[src/rtl/hub_pkg.sv]
// rtl/hub_pkg.sv - shared constants and state encoding for the hub transfer initiator
package hub_pkg;
    localparam int         HUB_AW  = 14;
    localparam logic [3:0] WB_LONG = 4'b1111;
    localparam int         ROM_BIT = 13;

    typedef enum logic [2:0] {
        ST_IDLE,
        ST_FETCH,
        ST_ARM,
        ST_CAPT,
        ST_DONE
    } xfer_state_e;
endpackage

[src/rtl/hub_xfer_if.sv]
// rtl/hub_xfer_if.sv - hub memory port and cog-local RAM port seen by the transfer initiator
interface hub_xfer_if import hub_pkg::*; #(parameter int LOC_AW = 9) ();
    logic              ena_bus;
    logic              slot;
    logic              w;
    logic [3:0]        wb;
    logic [HUB_AW-1:0] a;
    logic [31:0]       d;
    logic [31:0]       q;
    logic [LOC_AW-1:0] loc_a;
    logic              loc_we;
    logic [31:0]       loc_d;
    logic [31:0]       loc_q;

    modport master (
        input  ena_bus, slot, q, loc_q,
        output w, wb, a, d, loc_a, loc_we, loc_d
    );

    modport slave (
        output ena_bus, slot, q, loc_q,
        input  w, wb, a, d, loc_a, loc_we, loc_d
    );
endinterface

[src/rtl/hub_xfer.sv]
// rtl/hub_xfer.sv - moves blocks of longs between cog-local RAM and hub memory, one long per hub grant
module hub_xfer import hub_pkg::*; #(
    parameter int LOC_AW = 9,
    parameter int CNT_W  = 10
) (
    input  logic              clk_cog,
    input  logic              nres,
    input  logic              start_i,
    input  logic              dir_i,
    input  logic [HUB_AW-1:0] hub_base_i,
    input  logic [LOC_AW-1:0] loc_base_i,
    input  logic [CNT_W-1:0]  count_i,
    input  logic              abort_i,
    output logic              busy_o,
    output logic              done_o,
    hub_xfer_if.master        bus
);
    xfer_state_e       state_q, state_d;
    logic              dir_q, dir_d;
    logic [HUB_AW-1:0] hub_ptr_q, hub_ptr_d;
    logic [LOC_AW-1:0] loc_ptr_q, loc_ptr_d;
    logic [CNT_W-1:0]  rem_q, rem_d;
    logic [31:0]       buf_q, buf_d;
    logic              w_q, w_d;
    logic [3:0]        wb_q, wb_d;
    logic              fetch_ph_q, fetch_ph_d;
    logic              abort_q, abort_d;
    logic              busy_q, busy_d;
    logic              grant, abort_any, capt;

    assign grant     = bus.ena_bus && bus.slot;
    assign abort_any = abort_i || abort_q;
    assign capt      = (state_q == ST_CAPT);

    always_ff @(posedge clk_cog or negedge nres) begin
        if (!nres) begin
            state_q    <= ST_IDLE;
            dir_q      <= 1'b0;
            hub_ptr_q  <= '0;
            loc_ptr_q  <= '0;
            rem_q      <= '0;
            buf_q      <= '0;
            w_q        <= 1'b0;
            wb_q       <= 4'b0000;
            fetch_ph_q <= 1'b0;
            abort_q    <= 1'b0;
            busy_q     <= 1'b0;
        end else begin
            state_q    <= state_d;
            dir_q      <= dir_d;
            hub_ptr_q  <= hub_ptr_d;
            loc_ptr_q  <= loc_ptr_d;
            rem_q      <= rem_d;
            buf_q      <= buf_d;
            w_q        <= w_d;
            wb_q       <= wb_d;
            fetch_ph_q <= fetch_ph_d;
            abort_q    <= abort_d;
            busy_q     <= busy_d;
        end
    end

    always_comb begin
        state_d    = state_q;
        dir_d      = dir_q;
        hub_ptr_d  = hub_ptr_q;
        loc_ptr_d  = loc_ptr_q;
        rem_d      = rem_q;
        buf_d      = buf_q;
        fetch_ph_d = fetch_ph_q;
        abort_d    = abort_q;
        // abort is remembered so a grant+abort on a load still ends after its capture
        if (state_q != ST_IDLE && abort_i) abort_d = 1'b1;
        case (state_q)
            ST_IDLE: begin
                if (start_i) begin
                    dir_d      = dir_i;
                    hub_ptr_d  = hub_base_i;
                    loc_ptr_d  = loc_base_i;
                    rem_d      = count_i;
                    abort_d    = 1'b0;
                    fetch_ph_d = 1'b0;
                    if (count_i == '0)  state_d = ST_DONE;
                    else if (dir_i)     state_d = ST_FETCH;
                    else                state_d = ST_ARM;
                end
            end
            ST_FETCH: begin
                // phase 0 presents loc_a, phase 1 sees the RAM's registered loc_q
                if (abort_any) begin
                    state_d = ST_DONE;
                end else if (fetch_ph_q) begin
                    buf_d      = bus.loc_q;
                    fetch_ph_d = 1'b0;
                    state_d    = ST_ARM;
                end else begin
                    fetch_ph_d = 1'b1;
                end
            end
            ST_ARM: begin
                if (grant) begin
                    hub_ptr_d = hub_ptr_q + 1'b1;
                    rem_d     = rem_q - 1'b1;
                    if (dir_q) begin
                        loc_ptr_d = loc_ptr_q + 1'b1;
                        state_d   = (rem_q == CNT_W'(1) || abort_any) ? ST_DONE : ST_FETCH;
                    end else begin
                        state_d   = ST_CAPT;
                    end
                end else if (abort_any) begin
                    state_d = ST_DONE;
                end
            end
            ST_CAPT: begin
                loc_ptr_d = loc_ptr_q + 1'b1;
                state_d   = (rem_q == '0 || abort_any) ? ST_DONE : ST_ARM;
            end
            ST_DONE:  state_d = ST_IDLE;
            default:  state_d = ST_IDLE;
        endcase
        w_d    = (state_d == ST_ARM) && dir_d;
        wb_d   = w_d ? WB_LONG : 4'b0000;
        busy_d = (state_d != ST_IDLE);
    end

    // strobes are armed a cycle early and only released onto the bus during the grant
    assign bus.w      = w_q && grant;
    assign bus.wb     = grant ? wb_q : 4'b0000;
    assign bus.a      = hub_ptr_q;
    assign bus.d      = buf_q;
    assign bus.loc_a  = loc_ptr_q;
    assign bus.loc_we = capt;
    assign bus.loc_d  = capt ? bus.q : 32'h0;
    assign busy_o     = busy_q;
    assign done_o     = (state_q == ST_DONE);
endmodule

[src/flat_wrapper.sv]
// flat-port wrapper written by rule: the top's interface ports become plain ports
module hub_xfer_flat import hub_pkg::*;
#(
    parameter int LOC_AW = 9,
    parameter int CNT_W  = 10
)
  (clk_cog, nres, start_i, dir_i, hub_base_i, loc_base_i, count_i, abort_i, busy_o, done_o, bus_ena_bus, bus_slot, bus_q, bus_loc_q, bus_w, bus_wb, bus_a, bus_d, bus_loc_a, bus_loc_we, bus_loc_d);
  hub_xfer_if #(.LOC_AW(LOC_AW)) bus_i ();
  input  logic clk_cog;
  input  logic nres;
  input  logic start_i;
  input  logic dir_i;
  input  logic [HUB_AW-1:0] hub_base_i;
  input  logic [LOC_AW-1:0] loc_base_i;
  input  logic [CNT_W-1:0] count_i;
  input  logic abort_i;
  output logic busy_o;
  output logic done_o;
  input wire logic [$bits(bus_i.ena_bus)-1:0] bus_ena_bus;
  input wire logic [$bits(bus_i.slot)-1:0] bus_slot;
  input wire logic [$bits(bus_i.q)-1:0] bus_q;
  input wire logic [$bits(bus_i.loc_q)-1:0] bus_loc_q;
  output wire logic [$bits(bus_i.w)-1:0] bus_w;
  output wire logic [$bits(bus_i.wb)-1:0] bus_wb;
  output wire logic [$bits(bus_i.a)-1:0] bus_a;
  output wire logic [$bits(bus_i.d)-1:0] bus_d;
  output wire logic [$bits(bus_i.loc_a)-1:0] bus_loc_a;
  output wire logic [$bits(bus_i.loc_we)-1:0] bus_loc_we;
  output wire logic [$bits(bus_i.loc_d)-1:0] bus_loc_d;
  assign bus_i.ena_bus = bus_ena_bus;
  assign bus_i.slot = bus_slot;
  assign bus_i.q = bus_q;
  assign bus_i.loc_q = bus_loc_q;
  assign bus_w = bus_i.w;
  assign bus_wb = bus_i.wb;
  assign bus_a = bus_i.a;
  assign bus_d = bus_i.d;
  assign bus_loc_a = bus_i.loc_a;
  assign bus_loc_we = bus_i.loc_we;
  assign bus_loc_d = bus_i.loc_d;
  hub_xfer #(.LOC_AW(LOC_AW), .CNT_W(CNT_W)) u_core (.clk_cog(clk_cog), .nres(nres), .start_i(start_i), .dir_i(dir_i), .hub_base_i(hub_base_i), .loc_base_i(loc_base_i), .count_i(count_i), .abort_i(abort_i), .busy_o(busy_o), .done_o(done_o), .bus(bus_i));
endmodule
[config.mk]
export PLATFORM = asap7
export DESIGN_NAME = hub_xfer_flat
export DESIGN_NICKNAME = d
export VERILOG_FILES = /design/src/rtl/hub_pkg.sv /design/src/rtl/hub_xfer_if.sv /design/src/rtl/hub_xfer.sv /design/src/flat_wrapper.sv
export SDC_FILE = /design/constraint.sdc
export NUM_CORES = 1
export LEC_CHECK = 0
export BUFFER_PORTS_ARGS = -buffer_cell BUFx4_ASAP7_75t_R
export CORE_UTILIZATION = 35
export CORNER = BC
export DETAILED_ROUTE_END_ITERATION = 10
export SYNTH_ARGS = -nofsm -noshare
export SYNTH_HDL_FRONTEND = slang
export SYNTH_SLANG_ARGS = --single-unit
export TNS_END_PERCENT = 5
[constraint.sdc]
# times in ps, capacitances in fF
create_clock -name clk_cog -period 276 [get_ports clk_cog]
set_input_delay 41.4 -clock clk_cog [delete_from_list [all_inputs] [get_ports clk_cog]]
set_output_delay 41.4 -clock clk_cog [all_outputs]
set_load 5 [all_outputs]
Word-level counts from Yosys, hierarchy flattened

Cells that the tools add are included.

Bits in registers: 77

$add $sub $neg: 3
Eq/ne operators: 10
Multiplexer cells: 33
Bitwise gates (word level): 1
Reduce and logical (&&, ||, !) cells: 19

Operators by type and width:

| operator                                                                 | count |
|---|---|
| 32-bit 2-to-1 mux                                                        | 1 |
| 14-bit 2-to-1 mux                                                        | 2 |
| 14-bit case mux with 2 select lines                                      | 1 |
| 3-bit 2-to-1 mux                                                         | 9 |
| 9-bit 2-to-1 mux                                                         | 3 |
| 9-bit case mux with 3 select lines                                       | 1 |
| 10-bit logical NOT                                                       | 2 |
| 10-bit 2-to-1 mux                                                        | 2 |
| 10-bit case mux with 2 select lines                                      | 1 |
| 14-bit by 1-bit adder with 14-bit output (second input constant)         | 1 |
| 3-bit case mux with 4 select lines                                       | 1 |
| 10-bit by 1-bit equality test with 1-bit output (second input constant)  | 1 |
| 10-bit by 1-bit subtractor with 10-bit output (second input constant)    | 1 |
| 9-bit by 1-bit adder with 9-bit output (second input constant)           | 1 |
| 3-bit by 2-bit equality test with 1-bit output (second input constant)   | 3 |
| 3-bit AND reduction                                                      | 3 |
| 3-bit nonzero test                                                       | 3 |
| 1-bit 2-to-1 mux                                                         | 8 |
| 4-bit 2-to-1 mux                                                         | 2 |
| 1-bit logical AND                                                        | 4 |
| 2-bit by 1-bit inequality test with 1-bit output (second input constant) | 2 |
| 2-bit inequality test (second input constant)                            | 2 |
| 4-bit AND reduction                                                      | 1 |
| 2-bit nonzero test                                                       | 2 |
| other kinds (7)                                                          | 9 |

Depth between registers and ports, before layout

Gate-level depths: netlist of run 1.

Depth in word-level cells: 9
Depth in mapped cells: 8

Least setup slack after synthesis of run 1

Ideal clock, no wire load.

Path kind: register to register
From: register u_core.hub_ptr_q[3] (netlist: u_core.bus.a[3])
To: register u_core.hub_ptr_q[12] (netlist: u_core.bus.a[12])
Arrival time: 204.5 ps
Path slack: 55.9 ps
Cell stages (with the launch flop): 7
Clock period less this slack: 220.1 ps
Cells stage by stage: DFFASRHQNx1 > OR5x1 > OR5x1 > BUFx3 > OR3x4 > AO21x1 > AOI22x1

Cells in the longest elaborated chain, start to end: 3

Ends and longest elaborated chain:

| what                                     | line            | source |
|---|---|---|
| start: declaration                       | hub_xfer.sv:20  | `logic [HUB_AW-1:0] hub_ptr_q, hub_ptr_d;` |
| start signal: assignment                 | hub_xfer.sv:51  | `hub_ptr_q <= hub_ptr_d;` |
| 14-bit by 1-bit adder with 14-bit output | hub_xfer.sv:102 | `hub_ptr_d = hub_ptr_q + 1'b1;` |
| 14-bit 2-to-1 mux                        | hub_xfer.sv:101 | `if (grant) begin` |
| 14-bit case mux with 2 select lines      | hub_xfer.sv:74  | `case (state_q)` |

No other way between the ends. The select of a mux whose other input is x is not followed.
A chain may end at the register's enable or synchronous reset.

Worst setup path after layout of run 1

From: register u_core.state_q[0]
To: output port bus_loc_d[18]

Cells in the longest elaborated chain, start to end: 2

Ends and longest elaborated chain:

| what                                           | line               | source |
|---|---|---|
| start: declaration                             | hub_xfer.sv:18     | `xfer_state_e state_q, state_d;` |
| start signal: assignment                       | hub_xfer.sv:49     | `state_q <= state_d;` |
| 3-bit by 2-bit equality test with 1-bit output | hub_xfer.sv:33     | `assign capt = (state_q == ST_CAPT);` |
| 32-bit 2-to-1 mux                              | hub_xfer.sv:133    | `assign bus.loc_d = capt ? bus.q : 32'h0;` |
| end: declaration                               | flat_wrapper.sv:29 | `output wire logic [$bits(bus_i.loc_d)-1:0] bus_loc_d;` |

No other way between the ends.

==> results of run 1 <==
[layer usage]
layer  part of all wire  vias to the layer above
M4                 0.11                       70
M2                 0.42                     2895
M1                    -                     2073
M3                 0.43                      377
M6                    0                        0
M5                0.040                        0
M7                    0                        -
[state kept, by name, summed over array words and instances, names as in the netlist]
signal / count
u_core.dir_q: 1
u_core.bus.a: 14
u_core.busy_o: 1
u_core.wb_q: 1
u_core.bus.loc_a: 9
u_core.rem_q: 10
u_core.fetch_ph_q: 1
u_core.bus.d: 32
u_core.state_q: 3
u_core.abort_q: 1
[critical path, delay by kind of cell (launching register included)]
kind,cells,cell delay [ps]
buffers and inverters,3,64
DFF,1,59
and+or+nand+nor,2,43
[Yosys cell counts]
master and n:
AND5x1 2, AO32x1 2, OA22x2 3, AOI22x1 10
AND3x1 16, AO21x1 68, OR2x2 9, OAI21x1 13
NOR2x1 36, AO33x2 1, AND4x1 8, NAND2x1 8
NOR3x1 1, AND2x2 46, OA21x2 17, BUFx3 3
OR4x2 3, AO221x1 3, AOI211x1 1, OR3x4 2
OAI22x1 8, BUFx2 30, OR5x1 3, DFFASRHQNx1 73
AOI21x1 14, TIEHIx1 1, NAND3x1 1, OA211x2 1
OR4x1 5, AO22x1 6, OR2x4 1, INVx1 73
OR3x1 15
[power breakdown]
part | switching [mW] | internal [mW] | total, mW
clock | 0.163 | 0.0958 | 0.259
sequential | 0.192 | 0.680 | 0.872
combinational | 0.779 | 0.711 | 1.49
[logic make-up (layout without fill, tap and decap cells)]
| kind of cell | after synthesis | in the layout | synth area share |
|---|---|---|---|
| flops | 73 | 73 | 0.436 |
| buf+inv | 106 | 304 | 0.0889 |
| other cells | 1 | 73 | 0.000689 |
| simple gates | 156 | 156 | 0.226 |
| compound gates | 147 | 147 | 0.249 |
[repair_timing]
action / 4_1_cts / 5_1_grt
setup buffers: 0 / 7
endpoints found under the setup margin: 0 / 32
hold buffers: 0 / 1
gates resized for setup: 0 / 0
hold endpoints to repair: 0 / 1
[area by class of cell]
type                       count  area, um2
clock buffer                   9      0.919
clock inverter                 7      0.642
fill                         946       86.6
inverter                      73       3.19
multi-input combinational    303       30.3
sequential                    73       27.7
tap                           98       2.86
tie                           73       3.19
timing repair buffer         215       21.8
[how the worst min path moves through the flow]
| stage | startpoint | end | slack, ps |
|---|---|---|---|
| 2_1_floorplan | nres | u_core.abort_q | 24 |
| 4_1_cts | start_i | u_core.abort_q | 1 |
| 5_1_grt | bus_loc_q[31] | u_core.bus.d[31] | 6 |
| 6_report | loc_base_i[1] | u_core.bus.loc_a[1] | 9 |
| 3_5_place_dp | u_core.rem_q[7] | u_core.rem_q[7] | 40 |
| 3_3_place_gp | u_core.rem_q[7] | u_core.rem_q[7] | 40 |
==> results.tsv, run 1 <==
stage	metric	value	unit
drt	drc	0	
global_route	groute.layer.m3.usage	0.150	
floorplan	core_area	177	um2
critical_path	cp_max_fo	35	
synth	synth_area	63.5	um2
synth	postSynthCellCount	483	
synth	synth_warnings	1	
synth	ys_top_cells_by_area	DFFASRHQNx1 (44%), AO21x1 (9.4%), AND2x2 (6.3%)	
floorplan	pin_count	199	
timing	fin_crit	267	ps
finish	nNetsFinal	852	
power_and_ir_drop	p_per_area	28900	mW/mm2
place	hpwl	1250	um
synth	ys_types	33	
clock_tree	clk_path_buf_depth	2	
global_route	grt_pass1_vias	5076	
drt	drt_first_pass_iters	2	
floorplan	die_x	15.5	um
hold_path	whs_path_depth	3	
critical_path	critPathLaunchType	flip-flop	
critical_path	worst-setup-path-type	reg -> out	
critical_path	required	235	ps
finish	stdcell_count	851	
global_route	grtUsageTotal	0.0824	
finish	area_growth	42.7	%
global_route	grt_use_m2	0.196	
floorplan	die_y	15.5	um
critical_path	critical_path.max_stage_delay	59	ps
run_status	status	finished, final reports clean	
clock_tree	path_clk_slew	20	ps
finish	mostFrequentLayoutCell	BUFx4	
critical_path	crit_chain	INVx1 > AND3x1 > BUFx3 > AND2x2 > BUFx4	
place	numPortBuffers	198	
global_route	grt.overflow.total	0	
timing	holdWs	9.18	ps
place	gp_congestion	0.552	
floorplan	floorplan.rows	49	
critical_path	reg2reg_depth	5	
power_and_ir_drop	p_leak	52.5	nW
drt	routed_wl	1640	um
critical_path	r2r_end	u_core.bus.a[12]	
timing	clock.fmax	3750	MHz
drt	wl_m4	175	um
clock_tree	cts_tree	done	
floorplan	die_area	239	um2
drt	vias_per_cell	6.36	
drt	drt-m2-wl	687	um
hold_path	hp-class	in -> reg	
critical_path	crit_arrival	226	ps
clock_tree	clk_latency	49	ps
global_route	grt_max_degree	74	
place	pre_cts_slack	42.5	ps
global_route	grt_pass1_wl	2560	um
drt	initialDrtViolationCount	135	
timing	relSlewSlack	0.540	
global_route	grtUsagem4	0.0320	
timing	setup_viol	0	
clock_tree	cts-htree-levels	3	
power_and_ir_drop	total_power	2.62	mW
critical_path	critPathCapture	bus_loc_d[18]	
clock_tree	cts.sinks	73	
synth	netlist.top_cell.by_area	DFFASRHQNx1	
synth	syn_area_per_cell	0.131	um2
timing	timing.final.crit_share	0.967	
finish	drive_gt1_frac	0.418	
critical_path	end_kind	output pin	
timing	final_max_slew_viol_count	0	
synth	seq_area_frac_synth	0.436	
drt	ant_nets	0	
drt	wl_per_cell	1.93	um
drt	num_vias	5415	
timing	fin_skew	4.05	ps
critical_path	crit_path_start	u_core.state_q[0]	
place	place_inst	827	
timing	hold_viol_final	0	
timing	setup_tns	0	ps
finish	utilization	0.511	
drt	m3_wirelength	714	um
synth	ys_ff_latch	73	
synth	synth_top_area_share	0.436	
critical_path	crit_path_top_delay_cell	DFFASRHQNx1	
timing	worstMarginPinSlew	147	ps
power_and_ir_drop	peakVddDrop	0.00586	V
place	place_area	88.3	um2
finish	diodes	0	
finish	layout_common_cells	BUFx4 (207), INVx1 (73), DFFASRHQNx1 (73), TIEHIx1 (73), AO21x1 (68)	
global_route	busiest_layer	M2	
clock_tree	clockRootBuffer	BUFx4	
critical_path	timing.rr.start	u_core.bus.a[3]	
floorplan	start_util	0.358	
timing	layout_setup_ws	9.09	ps
critical_path	r2r_slack	40	ps
flow_run	drv_cap	0	
finish	fin_area	90.6	um2
clock_tree	numCtsBuffers	9	
Power figures use the tool's default switching activity.
==> run 2: changes to the inputs <==
- REMOVE_ABC_BUFFERS: not set -> 1
- SKIP_LAST_GASP: not set -> 1
- clock period: 276 -> 252 ps (I/O delays scaled with it)
==> run 2 against run 1 <==
Net effect:
- die area unchanged
- clock-buffer cell count increased by 4
- sequential share of layout area is 0.098 points lower
- clock power grew 20%
- utilization increased by 0.16 points
- total power rose by 11%
- global-route usage is 0.054 points higher
- critical path depth stayed put
- combinational power rose by 10%
- register-to-register slack got worse by 24 ps
- via count up 1.1%
- largest cell class unchanged
==> results.tsv, run 2 (same netlist as run 1, synthesis figures left out) <==
stage	metric	value	unit
run_status	status	finished, final reports clean	
power_and_ir_drop	p_leak	52.8	nW
finish	fin_area	90.9	um2
global_route	grtUsageTotal	0.0829	
clock_tree	cts-htree-levels	3	
timing	setup_tns	0	ps
timing	hold_viol_final	0	
critical_path	cp_max_fo	35	
place	numPortBuffers	198	
timing	final_max_slew_viol_count	0	
power_and_ir_drop	peakVddDrop	0.00539	V
finish	diodes	0	
global_route	grt_pass1_vias	5108	
timing	fin_skew	2.84	ps
timing	relSlewSlack	0.531	
critical_path	crit_arrival	203	ps
clock_tree	clockRootBuffer	BUFx4	
floorplan	pin_count	199	
timing	setup_viol	0	
finish	layout_common_cells	BUFx4 (207), DFFASRHQNx1 (73), TIEHIx1 (73)	
global_route	grt.overflow.total	0	
global_route	grt_max_degree	74	
critical_path	critPathLaunchType	flip-flop	
drt	ant_nets	0	
hold_path	hp-class	in -> reg	
timing	worstMarginPinSlew	150	ps
finish	area_growth	43.1	%
global_route	grt_pass1_wl	2600	um
place	place_area	88.9	um2
place	hpwl	1280	um
drt	wl_per_cell	1.94	um
timing	clock.fmax	4150	MHz
floorplan	core_area	177	um2
power_and_ir_drop	p_sw_frac	0.423	
floorplan	floorplan.rows	49	
power_and_ir_drop	p_sw	1.23	mW
power_and_ir_drop	p_per_area	31900	mW/mm2
finish	nNetsFinal	852	
drt	initialDrtViolationCount	119	
power_and_ir_drop	total_power	2.90	mW
clock_tree	cts.sinks	73	
timing	holdWs	5.72	ps
clock_tree	cts_tree	done	
clock_tree	numCtsBuffers	9	
floorplan	die_area	239	um2
critical_path	required	214	ps
drt	routed_wl	1650	um
clock_tree	clk_latency	47	ps
finish	seq_area	27.7	um2
timing	rsz0062_at_grt	false	
finish	drive_gt1_frac	0.420	
power_and_ir_drop	power_frac_seq	0.329	
drt	num_vias	5472	
flow_run	drv_cap	0	
clock_tree	path_clk_slew	19	ps
drt	drt_first_pass_iters	4	
power_and_ir_drop	p_comb_frac	0.564	
finish	fill_cells	1001	
floorplan	die_y	15.5	um
clock_tree	clk_path_buf_depth	2	
floorplan	start_util	0.358	
drt	vias_per_cell	6.43	
floorplan	die_x	15.5	um
power_and_ir_drop	p_int	1.67	mW
finish	multi_input_area	30.3	um2
drt	drc	0	
timing	timing.final.crit_share	0.957	
finish	utilization	0.513	
timing	fin_crit	241	ps
power_and_ir_drop	clkPwrFrac	0.107	
finish	largest_reg_flops	32	
critical_path	worst-setup-path-type	reg -> out	
place	gp_congestion	0.555	
finish	mostFrequentLayoutCell	BUFx4	
critical_path	end_kind	output pin	
## run 2: worst paths after layout
kind,slack (ps),startpoint,end,cells past startpoint
min in group asynchronous,14,nres,u_core.bus.d[16],1
setup / recovery,11,u_core.state_q[1],bus_loc_d[31],5
hold / removal,6,bus_loc_q[29],u_core.bus.d[29],2
setup reg to reg,16,u_core.bus.a[3],u_core.bus.a[12],5
hold reg to reg,39,u_core.rem_q[7],u_core.rem_q[7],1
max in group asynchronous,202,nres,u_core.bus.a[12],1
## run 2: layout make-up
type,count,share of cell area
inverters,73,0.0353
repair buffers,215,0.241
clock buffers,13,0.0167
well taps,98,0.0315
flip-flops and latches,73,0.305
tie cells,73,0.0351
clock inverters,3,0.00289
multi-input cells,303,0.333
## run 2: per-layer routing
layer / GRT usage / wire, um / vias up
M7: 0 / 0 / -
M6: 0 / 0 / 0
M5: 0.0380 / 102 / 0
M4: 0.0272 / 137 / 127
M3: 0.146 / 732 / 365
M2: 0.200 / 676 / 2907
M1: - / - / 2073
## run 2: critical path, stage by stage, from the launching register on
cell	delay, ps
DFFASRHQNx1	48
INVx2	15
AND3x1	22
BUFx6f	20
AND2x2	21
BUFx4	21
## run 2: per-stage QoR
stage,instances,worst slack [ps]
after floorplan,522,-66.9
after global placement,833,23.1
after detailed placement,833,21.2
after CTS,851,1.71
after global routing,851,4.28
final,851,10.8
## run 2: power by group through the flow
stage                     logic, mW  registers, mW  clock network [mW]
after floorplan                1.12          0.953                   0
after global placement         1.62          0.965                   0
after detailed placement       1.63          0.968                   0
after CTS                      1.64          0.954               0.319
after global routing           1.70          0.969               0.332
final                          1.64          0.954               0.312
## run 2: timing repair
action                                  in CTS  in global routing
hold buffers                                 1                  0
endpoints found under the hold margin        1                  0
setup buffers                                1                  0
endpoints found under the setup margin      33                 32
gates resized for setup                      1                  3
==> run 3: changes to the inputs <==
- BUFFER_PORTS_ARGS: -buffer_cell BUFx4_ASAP7_75t_R -> -buffer_cell BUFx2_ASAP7_75t_R
==> run 3 against run 2 <==
Net effect:
- flip-flop and latch count stayed put
- critical path depth did not move
- combinational power fell by 7%
- global-route usage is 0.22 points lower
- clock skew down 0.35 ps
- total power down 3.8%
- clock power is 3% higher
- die area stayed put
- sequential power barely moved
- sequential share of layout area grew 1.2 points
- largest cell class unchanged
==> results.tsv, run 3 (same netlist as run 1, synthesis figures left out) <==
stage	metric	value	unit
critical_path	r2r_end	u_core.bus.a[12]	
power_and_ir_drop	peakVddDrop	0.00560	V
place	hpwl	1260	um
critical_path	crit_arrival	204	ps
drt	num_vias	5556	
critical_path	critPathCapture	bus_loc_d[16]	
power_and_ir_drop	p_leak	46.6	nW
finish	area_growth	37.6	%
power_and_ir_drop	power_frac_seq	0.342	
timing	hold_viol_final	0	
timing	holdWs	2.48	ps
drt	vias_per_cell	6.32	
timing	setup_tns	0	ps
finish	drive_gt1_frac	0.440	
timing	final_max_slew_viol_count	0	
critical_path	worst-setup-path-type	reg -> out	
drt	drc	0	
timing	timing.final.crit_share	0.959	
drt	wl_per_cell	1.84	um
finish	largest_reg_flops	32	
timing	worstMarginPinSlew	111	ps
global_route	groute.layer.m3.usage	0.147	
floorplan	die_x	15.5	um
global_route	grt_use_m2	0.189	
drt	initialDrtViolationCount	133	
clock_tree	clockRootBuffer	BUFx4	
timing	setup_viol	0	
finish	mostFrequentLayoutCell	BUFx2	
timing	relSlewSlack	0.652	
clock_tree	cts_tree	done	
floorplan	pin_count	199	
power_and_ir_drop	total_power	2.79	mW
power_and_ir_drop	clkPwrFrac	0.115	
finish	fill_cells	958	
drt	drt_first_pass_iters	4	
floorplan	die_y	15.5	um
clock_tree	numCtsBuffers	9	
flow_run	drv_cap	0	
timing	fin_crit	242	ps
power_and_ir_drop	p_per_area	32000	mW/mm2
place	gp_congestion	0.543	
critical_path	crit_path_start	u_core.state_q[2]	
global_route	grt_pass1_vias	5220	
finish	diodes	0	
critical_path	critPathLaunchType	flip-flop	
floorplan	start_util	0.358	
floorplan	core_area	177	um2
critical_path	required	214	ps
critical_path	r2r_slack	28	ps
power_and_ir_drop	p_comb_frac	0.543	
global_route	grt.overflow.total	0	
clock_tree	clk_latency	47	ps
timing	fin_skew	2.49	ps
clock_tree	cts.sinks	73	
floorplan	floorplan.rows	49	
critical_path	end_kind	output pin	
critical_path	cp_max_fo	35	
global_route	grtUsageTotal	0.0808	
global_route	grt_max_degree	61	
global_route	grt_pass1_wl	2550	um
power_and_ir_drop	p_sw	1.23	mW
run_status	status	finished, final reports clean	
critical_path	timing.rr.start	u_core.bus.a[3]	
clock_tree	path_clk_slew	18	ps
power_and_ir_drop	p_sw_frac	0.439	
finish	layout_common_cells	BUFx2 (225), DFFASRHQNx1 (73), TIEHIx1 (73)	
place	numPortBuffers	198	
hold_path	hp-class	in -> reg	
clock_tree	cts-htree-levels	3	
floorplan	die_area	239	um2
critical_path	reg2reg_depth	5	
drt	ant_nets	0	
clock_tree	clk_path_buf_depth	2	
finish	nNetsFinal	881	
drt	routed_wl	1620	um
timing	clock.fmax	4140	MHz
power_and_ir_drop	p_int	1.57	mW
timing	rsz0062_at_grt	false	
global_route	busiest_layer	M2	
global_route	grtUsagem4	0.0266	
[run 3: cell count changes in the layout (fill, tap and decap cells not counted)]
cell and delta:
BUFx2 +223, BUFx8 -2, BUFx12 +2, BUFx3 +2
BUFx4 -198, BUFx5 +1
[run 3: timing repair]
item | 4_1_cts | 5_1_grt
hold buffers | 5 | 22
endpoints found under the hold margin | 5 | 22
setup buffers | 1 | 2
gates cloned | 0 | 0
gates resized for setup | 2 | 1
endpoints found under the setup margin | 32 | 32
[run 3: worst min path at each step]
stage / to / depth (start not counted) / startpoint / slack [ps]
final: u_core.bus.a[8] / 3 / hub_base_i[8] / 2
after floorplan: u_core.abort_q / 0 / nres / 21
after detailed placement: u_core.rem_q[7] / 1 / u_core.rem_q[7] / 40
after CTS: u_core.bus.d[22] / 2 / bus_loc_q[22] / 0.2
after global placement: u_core.rem_q[7] / 1 / u_core.rem_q[7] / 39
after global routing: u_core.bus.d[30] / 2 / bus_loc_q[30] / 0.1
[run 3: metrics by stage]
stage,cell area [um2],instances,setup WS [ps],util
after global routing,87.3,879,1.56,0.493
final,87.3,879,10.2,0.493
after CTS,85.5,855,4.13,0.483
after global placement,83.2,834,36.6,0.470
after floorplan,64.2,522,-66.9,-
after detailed placement,83.2,834,33.9,0.470
[run 3: layout make-up]
type / count / area, um2 / share of cell area
Inverter: 73 / 3.21 / 0.0367
Clock inverter: 3 / 0.262 / 0.00301
Timing Repair Buffer: 244 / 18.3 / 0.209
Clock buffer: 12 / 1.56 / 0.0179
Tie cell: 73 / 3.19 / 0.0366
Sequential cell: 73 / 27.7 / 0.317
Tap cell: 98 / 2.86 / 0.0327
Multi-Input combinational cell: 303 / 30.3 / 0.347
[run 3: worst max-delay path, stage by stage (launching register included)]
cell and delay (ps):
DFFASRHQNx1 45, BUFx3 20, AND3x1 18, BUFx5 25, AND2x2 22, BUFx2 19
[run 3: routing by layer]
layer,wire length [um],share of wire,vias up
M7,0,0,-
M6,0,0,0
M5,98,0.061,0
M4,146,0.090,126
M3,735,0.45,380
M2,638,0.39,2920
M1,-,-,2130
[run 3: power by group through the flow]
stage | sequential (mW) | clock, mW | combinational (mW)
5_1_grt | 0.969 | 0.342 | 1.58
6_report | 0.954 | 0.322 | 1.52
3_5_place_dp | 0.970 | 0 | 1.49
3_3_place_gp | 0.966 | 0 | 1.48
4_1_cts | 0.955 | 0.328 | 1.51
2_1_floorplan | 0.953 | 0 | 1.12
